--- src/rtl/simple_fifo_pkg.sv ---
// simple_fifo_pkg: default geometry shared by the FIFO and its users
package simple_fifo_pkg;
  localparam int DEF_FIFO_SIZE = 3;
  localparam int DEF_DATA_WIDTH = 8;
endpackage

--- src/rtl/simple_fifo_rise_edge_detect.sv ---
// rise_edge_detect: one-cycle event on a low-to-high transition of a level strobe
module rise_edge_detect (
  input  logic clk,
  input  logic clear,
  input  logic sig,
  output logic evt
);
  logic sig_q;
  always_ff @(posedge clk or posedge clear) begin
    if (clear) sig_q <= 1'b0;
    else sig_q <= sig;
  end
  assign evt = sig & ~sig_q;
endmodule

--- src/rtl/simple_fifo.sv ---
// simple_fifo: single-clock FIFO moving one word per rising edge of its push/pop strobes
module simple_fifo
  import simple_fifo_pkg::*;
#(
  parameter int FIFO_SIZE = DEF_FIFO_SIZE,
  parameter int DATA_WIDTH = DEF_DATA_WIDTH
) (
  input  logic                  clk,
  input  logic                  clear,
  input  logic                  enable,
  input  logic                  push_clock,
  input  logic                  pop_clock,
  input  logic [DATA_WIDTH-1:0] in_data,
  output logic [DATA_WIDTH-1:0] out_data,
  output logic                  pushed_last,
  output logic                  popped_last
);
  localparam int DEPTH = 1 << FIFO_SIZE;
  logic [DATA_WIDTH-1:0] mem_q [DEPTH];
  logic [FIFO_SIZE-1:0] wr_ptr_q, wr_ptr_d, rd_ptr_q, rd_ptr_d;
  logic [FIFO_SIZE:0] count_q, count_d;
  logic [DATA_WIDTH-1:0] out_data_q, out_data_d;
  logic push_evt, pop_evt, full, empty, do_push, do_pop;
  rise_edge_detect u_push (.clk(clk), .clear(clear), .sig(push_clock), .evt(push_evt));
  rise_edge_detect u_pop (.clk(clk), .clear(clear), .sig(pop_clock), .evt(pop_evt));
  // count never exceeds DEPTH, so its MSB alone marks full
  assign full = count_q[FIFO_SIZE];
  assign empty = count_q == '0;
  // a pop in the same cycle frees the slot a full-FIFO push needs
  assign do_pop = pop_evt & enable & ~empty;
  assign do_push = push_evt & enable & (~full | do_pop);
  always_comb begin
    wr_ptr_d = do_push ? wr_ptr_q + 1'b1 : wr_ptr_q;
    rd_ptr_d = do_pop ? rd_ptr_q + 1'b1 : rd_ptr_q;
    count_d = (do_push && !do_pop) ? count_q + 1'b1 : (do_pop && !do_push) ? count_q - 1'b1 : count_q;
    out_data_d = do_pop ? mem_q[rd_ptr_q] : out_data_q;
  end
  always_ff @(posedge clk or posedge clear) begin
    if (clear) begin
      wr_ptr_q <= '0;
      rd_ptr_q <= '0;
      count_q <= '0;
      out_data_q <= '0;
    end else begin
      wr_ptr_q <= wr_ptr_d;
      rd_ptr_q <= rd_ptr_d;
      count_q <= count_d;
      out_data_q <= out_data_d;
    end
  end
  always_ff @(posedge clk) begin
    if (do_push) mem_q[wr_ptr_q] <= in_data;
  end
  assign out_data = out_data_q;
  assign pushed_last = full;
  assign popped_last = empty;
endmodule

--- config.mk ---
export PLATFORM = asap7
export DESIGN_NAME = simple_fifo
export DESIGN_NICKNAME = d
export VERILOG_FILES = /design/src/rtl/simple_fifo_pkg.sv /design/src/rtl/simple_fifo_rise_edge_detect.sv /design/src/rtl/simple_fifo.sv
export SDC_FILE = /design/constraint.sdc
export NUM_CORES = 1
export LEC_CHECK = 0
export BUFFER_PORTS_ARGS = -buffer_cell BUFx4_ASAP7_75t_R
export CAP_MARGIN = 5
export CORE_ASPECT_RATIO = 1.25
export CORE_MARGIN = 1
export CORE_UTILIZATION = 55
export CORNER = TC
export DETAILED_ROUTE_END_ITERATION = 12
export PLACE_DENSITY = 0.78
export SYNTH_ARGS = -nofsm -noshare
export SYNTH_HDL_FRONTEND = slang
export SYNTH_SLANG_ARGS = --single-unit
export TNS_END_PERCENT = 100
--- constraint.sdc ---
# times in ps, capacitances in fF
create_clock -name clk -period 220 [get_ports clk]
set_input_delay 11 -clock clk [delete_from_list [all_inputs] [get_ports clk]]
set_output_delay 11 -clock clk [all_outputs]
set_load 1 [all_outputs]
==> flow_summary.json, run 1 <==
{
  "status": "complete, but fails checks",
  "violations": "setup timing",
  "synthCells": 403,
  "yosys_register_bits": 84,
  "post-place-ws_ps": -20.2,
  "post-route-period-util_pct": 107,
  "hold_ws_ps": 7.17,
  "fin_setup_tns_ps": -819,
  "route.detailed.wl_per_inst_um": 1.89,
  "relSlewSlack_pct": 44.8,
  "ios": 23,
  "timing.final.ws_setup_ps": -16.2,
  "synth_top_area_share_pct": 31.3,
  "die_x_um": 11.3,
  "path_clk_slew_ps": 26,
  "max_freq_mhz": 4230,
  "clock_latency_ps": 65,
  "powerDensity_nw_per_um2": 30400,
  "row_count": 42,
  "synthArstFlopShare_pct": 23.8,
  "maxCapViolCount": 0,
  "multiInputGateArea_sq_um": 29.9,
  "place_inst": 536,
  "synth_common_cells": "NAND2x1, DFFHQNx1, OA21x2",
  "grt_max_degree": 35,
  "drive_gt1_share_pct": 47.2,
  "final-seq-area_sq_um": 26.2,
  "syn_area_per_cell_sq_um": 0.148,
  "place_congestion": 0.540,
  "hold_viol": 0,
  "cts_max_level": 3,
  "firstDrtPassIters": 4,
  "via_per_inst": 6.68,
  "placed_area_sq_um": 65.7,
  "hold_path.class": "in -> async",
  "fin_worst_skew_ps": 4.39,
  "dieArea_sq_um": 154,
  "cts.sinks": 84,
  "cp.arrival_ps": 286,
  "grt_pass1_vias": 3633,
  "worstRegToRegCells": 5,
  "worstSetupStartpointType": "flip-flop",
  "ys_seq_area_share_pct": 44.0,
  "tightest_slew_ps": 177,
  "finish.instance_area_sq_um": 71.2,
  "hpwl_um": 718,
  "drc_errors": 0,
  "crit_type": "reg -> reg",
  "cp_data_required_time_ps": 270,
  "fill_cells": 515,
  "cp-end-kind": "flip-flop",
  "routed_wl_mm": 1.11,
  "setup_viol_count_final": 81,
  "antenna_cells": 0,
  "first_iter_violations": 87,
  "finalNonFillerCells": 586,
  "ys_top_cells_by_area": "DFFHQNx1, NAND2x1, DFFASRHQNx1",
  "die_y_um": 13.6,
  "grt.total_usage_pct": 9.39,
  "rr_endpoint": "count_q[2]",
  "clk_path_buf_depth": 2,
  "antenna_left": 0,
  "timing.rr.start": "count_q[3]",
  "io_buffers": 22,
  "drv_slew": 0,
  "fin_crit_ps": 236,
  "grt-ovfl-total": 0,
  "cts-root-buf": "BUFx4",
  "peakVddDrop_uv": 10300,
  "p_leak_nw": 64.4,
  "critPathMaxFanout": 4,
  "nets": 511,
  "grt_pass1_wl_mm": 1.79,
  "initial_core_util_pct": 56.9,
  "netlist_area_sq_um": 59.6,
  "cts_tree": "built",
  "rsz0062_at_grt": "true",
  "r2r_slack_ps": -16,
  "ys_warn_count": 1,
  "vias": 3917,
  "synth_most_common_cell": "NAND2x1",
  "cts_buffers": 9,
  "core-area_sq_um": 105,
  "syn_to_final_growth_pct": 19.4,
  "synth_area_leader_cell": "DFFHQNx1",
  "ys_types": 35,
  "synth_flop_cell": "DFFHQNx1"
}
[metrics by stage]
step	util, %	total power [mW]
after global placement	62.7	1.85
after CTS	67.8	2.17
after global routing	68.0	2.23
final	68.0	2.17
after detailed placement	62.7	1.86
after floorplan	-	1.69
[worst max-delay path, stage by stage (launching register included)]
cell and delay, ps:
DFFASRHQNx1 70, BUFx3 28, AO21x1 32, OA211x2 43
AO32x1 35, XNOR2x1 14
[area by class of cell]
class                   instances  share of cell area (%)
clock buffers                  11                    2.01
clock inverters                 4                   0.410
repair buffers                 91                    12.9
inverters                      17                    1.09
multi-input cells             275                    42.0
flip-flops and latches         84                    36.9
well taps                      84                    3.44
tie cells                      20                    1.23
[flip-flops by register name, summed over array words and instances (netlist names)]
name and flops:
mem_q 64, rd_ptr_q 3, count_q 4, wr_ptr_q 3
out_data 8, u_pop.sig_q 1, u_push.sig_q 1
[how the worst max path moves through the flow]
stage | end | start | cells after the start
3_3_place_gp | mem_q[2][5] | u_push.sig_q | 5
3_5_place_dp | count_q[2] | count_q[3] | 5
4_1_cts | mem_q[7][7] | wr_ptr_q[0] | 5
5_1_grt | count_q[0] | count_q[3] | 5
6_report | count_q[2] | count_q[3] | 5
2_1_floorplan | mem_q[5][3] | count_q[3] | 6
[kinds of logic after synthesis]
| kind of cell | synth area share (%) |
|---|---|
| flops | 44.0 |
| buf+inv | 8.15 |
| compound gates | 19.4 |
| other cells | 0.0734 |
| simple gates | 26.1 |
| xor+xnor | 2.23 |
[cells in the final DEF, fill, tap and decap left out, drive strengths merged]
cell	instances
AND2	4
AND3	4
AND4	2
AO21	4
AO32	1
AO33	16
AOI21	2
AOI22	1
BUF	102
DFFASRHQN	20
DFFHQN	64
INV	21
NAND2	139
NAND3	2
NOR2	3
OA21	64
OA211	1
OA31	8
OR2	2
OR3	3
OR4	5
OR5	6
TIEHI	20
XNOR2	7
XOR2	1
[power breakdown]
part | switching, mW | internal, mW | leakage [nW]
Combinational | 0.398 | 0.519 | 44.4
Sequential | 0.176 | 0.787 | 17.8
Clock | 0.155 | 0.131 | 2.17
Total | 0.730 | 1.44 | 64.4
[metal layers]
layer / vias up / wire length (um) / track usage [%]
M1: 1529 / - / -
M2: 2186 / 409 / 20.8
M6: 0 / 0 / 0
M4: 23 / 81 / 1.92
M5: 0 / 27 / 3.22
M3: 179 / 586 / 19.7
M7: - / 0 / 0
[repair_timing]
item | in CTS | in global routing
gates resized for setup | 22 | 1
setup endpoints to repair | 80 | 82
hold buffers | 29 | 0
gates cloned | 2 | 0
hold endpoints to repair | 86 | 0
setup buffers | 3 | 1
pin swaps | 12 | 3
Power figures use the tool's default switching activity.
==> run 2: changes to the inputs <==
--- a/config.mk
+++ b/config.mk
@@ -12,7 +12,7 @@
 export CORE_UTILIZATION = 55
 export CORNER = TC
 export DETAILED_ROUTE_END_ITERATION = 12
-export PLACE_DENSITY = 0.78
+export PLACE_DENSITY_LB_ADDON = 0.2
 export SYNTH_ARGS = -nofsm -noshare
 export SYNTH_HDL_FRONTEND = slang
 export SYNTH_SLANG_ARGS = --single-unit
==> run 2 against run 1 <==
Critical path depth did not move. Register-to-register slack is essentially flat. Hold slack improved by 1.6 ps. Die area unchanged. Global-route usage fell by 0.071 points. Clock skew about the same. The flow still finishes with violations (setup timing). Sequential share of layout area fell by 0.58 points.
==> flow_summary.json, run 2 (synthesis gave the netlist of run 1 again) <==
{
  "timing.rr.start": "count_q[3]",
  "placed_area_sq_um": 65.6,
  "crit_path_start": "count_q[3]",
  "post-route-period-util_pct": 107,
  "rsz0062_at_grt": "true",
  "worstSetupStartpointType": "flip-flop",
  "ios": 23,
  "firstDrtPassIters": 3,
  "mostFrequentLayoutCell": "NAND2x1",
  "place_congestion": 0.563,
  "max_freq_mhz": 4250,
  "die_x_um": 11.3,
  "die_y_um": 13.6,
  "antenna_cells": 0,
  "grt_pass1_wl_mm": 1.77,
  "drive_gt1_share_pct": 49.6,
  "drv_slew": 0,
  "largest_reg_flops": 64,
  "initial_core_util_pct": 56.9,
  "finalNonFillerCells": 584,
  "fin_crit_ps": 236,
  "relSlewSlack_pct": 45.4,
  "drc_errors": 0,
  "p_leak_nw": 65.8,
  "powerDensity_nw_per_um2": 30900,
  "hold_viol": 0,
  "cts.sinks": 84,
  "cts_max_level": 3,
  "timing.final.ws_setup_ps": -15.5,
  "hold_path.class": "in -> async",
  "fin_worst_skew_ps": 4.43,
  "cp.arrival_ps": 281,
  "path_buf_inv": 1,
  "grt_pass1_vias": 3589,
  "critPathMaxFanout": 5,
  "peakVddDrop_uv": 11300,
  "nets": 508,
  "violations": "setup timing",
  "path_clk_slew_ps": 24,
  "row_count": 42,
  "vias": 3863,
  "core-area_sq_um": 105,
  "hpwl_um": 732,
  "cts-root-buf": "BUFx4",
  "io_buffers": 22,
  "final-seq-area_sq_um": 26.2,
  "grt_max_degree": 21,
  "final_cell_mix": "NAND2x1, OA21x2, DFFHQNx1",
  "status": "complete, but fails checks",
  "multiInputGateArea_sq_um": 30.8,
  "top_register": "mem_q",
  "cp_data_required_time_ps": 266,
  "place_inst": 535,
  "cp_top_family": "simple AND/OR/NAND/NOR gates",
  "crit_type": "reg -> reg",
  "slowest_stage": "DFFASRHQNx1",
  "crit_chain": "BUFx3, AND4x2, NOR2x1, XNOR2x2, XNOR2x1",
  "grt-ovfl-total": 0,
  "antenna_left": 0,
  "cp-end-kind": "flip-flop",
  "cts_buffers": 9,
  "dieArea_sq_um": 154,
  "tightest_slew_ps": 175,
  "first_iter_violations": 105,
  "grt.total_usage_pct": 9.32,
  "clock_latency_ps": 65,
  "syn_to_final_growth_pct": 21.3,
  "setup_viol_count_final": 79,
  "clk_path_buf_depth": 2,
  "route.detailed.wl_per_inst_um": 1.90,
  "maxCapViolCount": 0,
  "critPathMaxStageDelay_ps": 66,
  "via_per_inst": 6.61,
  "finish.instance_area_sq_um": 72.3,
  "routed_wl_mm": 1.11,
  "fill_cells": 508,
  "cts_tree": "built"
}
==> run 2: changes by cell type in the layout (fill, tap and decap cells not counted), moves of 2 or more <==
cell and delta:
NAND2x2 +13, BUFx12f +2, INVx3 -2, NAND2x1 -13, BUFx3 -3
==> run 2: through the flow <==
step	setup WS, ps	hold WS [ps]	power, mW	utilization, %	TNS, ps
after CTS	-13.5	7.31	2.20	67.6	-612
after detailed placement	-16.5	27.9	1.86	62.7	-863
final	-15.5	8.73	2.24	69.0	-895
after floorplan	-26.3	0.624	1.69	-	-741
after global routing	-20.9	6.84	2.30	69.0	-1305
after global placement	-15.4	28.1	1.86	62.7	-756
==> run 2: repair_timing <==
action                     in CTS  in global routing
setup buffers                   4                  0
resized for setup              15                 24
setup endpoints to repair      81                 82
hold buffers                   27                  0
pin swaps                       7                  5
hold endpoints to repair       86                  0
gates cloned                    1                  1
==> run 2: area by class of cell <==
class	instances	share of cell area (%)
Timing Repair Buffer	88	12.7
Clock inverter	2	0.202
Clock buffer	14	2.56
Inverter	17	1.05
Tap cell	84	3.39
Sequential cell	84	36.3
Multi-Input combinational cell	275	42.5
Tie cell	20	1.21
==> run 2: final timing paths <==
kind                       slack, ps     endpoint  cells after the start
max in group asynchronous        177   count_q[3]                      3
hold / removal                     9   count_q[0]                      3
min in group clk                  10   count_q[3]                      4
setup reg to reg                 -16   count_q[0]                      5
setup / recovery                 -16   count_q[0]                      5
hold reg to reg                   66  mem_q[6][1]                      2
==> run 2: worst reg2reg max path: cells and delay by family, from the launching register on <==
| family | cells | stage delay (ps) |
|---|---|---|
| simple gates | 2 | 68 |
| flops | 1 | 66 |
| xor+xnor | 2 | 60 |
| buf+inv | 1 | 24 |
==> run 2: report_power, final <==
group | total (mW) | leakage, nW | switching [mW] | internal, mW
registers | 0.978 | 17.8 | 0.190 | 0.788
clock network | 0.315 | 2.58 | 0.153 | 0.162
logic | 0.943 | 45.5 | 0.400 | 0.543
==> run 2: per-layer routing <==
metal  vias to the layer above  GRT usage (%)  wire (um)  share of wire, %
M1                        1526              -          -                 -
M2                        2123           21.3        428                39
M3                         193           19.2        577                52
M4                          21           2.32         78               7.0
M5                           0           2.67         26               2.3
M6                           0              0          0                 0
M7                           -              0          0                 0
==> run 3: changes to the inputs <==
--- a/config.mk
+++ b/config.mk
@@ -5,6 +5,7 @@
 export SDC_FILE = /design/constraint.sdc
 export NUM_CORES = 1
 export LEC_CHECK = 0
+export ABC_AREA = 1
 export BUFFER_PORTS_ARGS = -buffer_cell BUFx4_ASAP7_75t_R
 export CAP_MARGIN = 5
 export CORE_ASPECT_RATIO = 1.25
@@ -13,6 +14,7 @@
 export CORNER = TC
 export DETAILED_ROUTE_END_ITERATION = 12
 export PLACE_DENSITY_LB_ADDON = 0.2
+export SLEW_MARGIN = 30
 export SYNTH_ARGS = -nofsm -noshare
 export SYNTH_HDL_FRONTEND = slang
 export SYNTH_SLANG_ARGS = --single-unit
==> run 3 against run 2 <==
The flow still finishes with violations (setup timing). Clock skew fell by 0.38 ps. Sequential share of layout area increased by 1.6 points. Design area fell by 4.2%. Combinational power increased by 8%. Hold slack worse by 5.0 ps. Clock power up 12%. Via count fell by 2.1%. Wire length decreased by 6.4%. First-iteration DRC count rose by 6.7%. Highest routed layer unchanged.
==> flow_summary.json, run 3 <==
{
  "routed_wl_mm": 1.04,
  "clk_path_buf_depth": 2,
  "syn_to_final_growth_pct": 21.5,
  "p_leak_nw": 57.9,
  "whs_path_depth": 4,
  "maxCapViolCount": 0,
  "violations": "setup timing",
  "r2r_slack_ps": -38,
  "worstRegToRegCells": 8,
  "critPathMaxFanout": 4,
  "seqPwrFrac_pct": 41.6,
  "cp.arrival_ps": 305,
  "cp_data_required_time_ps": 267,
  "ys_warn_count": 1,
  "route.detailed.wl_per_inst_um": 1.77,
  "grt-ovfl-total": 0,
  "cts_buffers": 9,
  "cts_tree": "built",
  "fill_cells": 516,
  "mostFrequentLayoutCell": "AO21x1",
  "cts_max_level": 3,
  "p_int_mw": 1.58,
  "utilization_pct": 69.0,
  "synth_most_common_cell": "AO21x1",
  "synth_top_area_share_pct": 32.7,
  "finalPower_mw": 2.35,
  "synth_common_cells": "AO21x1, NOR2x1, DFFHQNx1",
  "cts.sinks": 84,
  "grt_pass1_vias": 3543,
  "fin_worst_skew_ps": 4.05,
  "drc_errors": 0,
  "ys_seq_area_share_pct": 46.0,
  "timing.final.ws_setup_ps": -38.1,
  "synthArstFlopShare_pct": 23.8,
  "cts-root-buf": "BUFx4",
  "crit_type": "reg -> reg",
  "netlist_area_sq_um": 57.0,
  "status": "complete, but fails checks",
  "grt.total_usage_pct": 8.86,
  "crit_chain": "AOI21x1, INVx2, NAND2x2, BUFx3, NOR2x2, XOR2x2, XOR2x1, AOI21x1",
  "critPathMaxStageDelay_ps": 74,
  "die_y_um": 13.4,
  "final_cell_mix": "AO21x1, DFFHQNx1, NOR2x1",
  "dieArea_sq_um": 149,
  "first_iter_violations": 112,
  "io_buffers": 22,
  "row_count": 41,
  "p_sw_mw": 0.764,
  "cpMostUsedCell": "AOI21x1",
  "powerDensity_nw_per_um2": 33900,
  "post-place-ws_ps": -40.9,
  "post-route-period-util_pct": 117,
  "finalNonFillerCells": 587,
  "top_register": "mem_q",
  "setup_viol_count_final": 82,
  "ys_top_cells_by_area": "DFFHQNx1, AO21x1, DFFASRHQNx1",
  "synthCells": 406,
  "p_comb_share_pct": 43.5,
  "die_x_um": 11.1,
  "initial_core_util_pct": 56.8,
  "antenna_left": 0,
  "largest_reg_flops": 64,
  "grt_pass1_wl_mm": 1.67,
  "slowest_stage": "DFFASRHQNx1",
  "synth_area_leader_cell": "DFFHQNx1",
  "place_inst": 536,
  "cp-end-kind": "flip-flop",
  "ys_types": 25,
  "yosys_register_bits": 84,
  "clkPwrFrac_pct": 15.0,
  "hold_viol": 0,
  "rsz0062_at_grt": "true",
  "hold_path.class": "in -> reg",
  "fin_crit_ps": 258,
  "clock_latency_ps": 64,
  "place_congestion": 0.534,
  "via_per_inst": 6.44,
  "swShare_pct": 32.5,
  "tightest_slew_ps": 187,
  "syn_area_per_cell_sq_um": 0.140,
  "antenna_cells": 0,
  "drv_slew": 0,
  "grt_max_degree": 32,
  "firstDrtPassIters": 3,
  "synth_flop_cell": "DFFHQNx1",
  "ios": 23,
  "peakVddDrop_uv": 11800,
  "max_freq_mhz": 3870,
  "path_clk_slew_ps": 25,
  "relSlewSlack_pct": 41.4,
  "worstSetupStartpointType": "flip-flop",
  "hold_ws_ps": 3.77,
  "hpwl_um": 661,
  "drive_gt1_share_pct": 30.3,
  "core-area_sq_um": 100,
  "vias": 3781,
  "nets": 513
}
-- run 3: kinds of logic (layout without fill, tap and decap cells) --
family | after synthesis | after routing | synth area share, %
buffers and inverters | 49 | 128 | 7.95
other | 1 | 20 | 0.0767
and+or+nand+nor | 111 | 112 | 18.2
DFF | 84 | 84 | 46.0
xor gates and xnor gates | 10 | 10 | 2.84
AOI/OAI and AO/OA | 151 | 151 | 24.9
-- run 3: metrics by stage --
stage	area, sq um	TNS (ps)
floorplan	58.6	-1636
global placement	63.4	-1613
detailed placement	63.4	-1941
CTS	68.3	-1840
global route	69.3	-2603
finish	69.3	-1887
-- run 3: worst max-delay path, delay by kind of cell (launching register included) --
kind / cells / cell delay, ps
xor+xnor: 2 / 60
simple gates: 2 / 33
buf+inv: 2 / 37
flops: 1 / 74
compound gates: 2 / 35
-- run 3: power groups by stage --
stage	Combinational [mW]	Sequential [mW]	Clock (mW)
2_1_floorplan	0.834	0.979	0
3_3_place_gp	0.983	0.993	0
3_5_place_dp	0.992	0.996	0
4_1_cts	1.01	0.976	0.352
5_1_grt	1.07	0.989	0.368
6_report	1.02	0.976	0.352
-- run 3: worst paths after layout --
path                        startpoint            to
min in group asynchronous        clear   out_data[2]
max reg2reg                 count_q[3]    count_q[2]
min                         push_clock  u_push.sig_q
min reg2reg                out_data[5]   out_data[5]
max                         count_q[3]    count_q[2]
max in group asynchronous        clear   wr_ptr_q[0]
-- run 3: final cells by class --
cell class / instances / area, sq um / share of cell area [%]
tie: 20 / 0.875 / 1.26
multi-input combinational: 273 / 27.0 / 38.9
timing repair buffer: 91 / 9.51 / 13.7
sequential: 84 / 26.2 / 37.9
clock inverter: 1 / 0.0729 / 0.105
inverter: 21 / 1.02 / 1.47
clock buffer: 15 / 2.22 / 3.20
tap: 82 / 2.39 / 3.45
-- run 3: routing by layer --
layer | routed length [um] | up-vias | global-route usage [%]
M5 | 21 | 0 | 2.65
M1 | - | 1515 | -
M2 | 409 | 2081 | 19.2
M3 | 539 | 160 | 18.9
M7 | 0 | - | 0
M4 | 69 | 25 | 2.17
M6 | 0 | 0 | 0
-- run 3: what timing repair did --
| item | in CTS | in global routing |
|---|---|---|
| resized for setup | 13 | 9 |
| pin swaps | 11 | 8 |
| hold buffers | 23 | 0 |
| setup buffers | 5 | 6 |
| hold endpoints to repair | 75 | 0 |
| cloned | 2 | 0 |
| endpoints found under the setup margin | 82 | 83 |
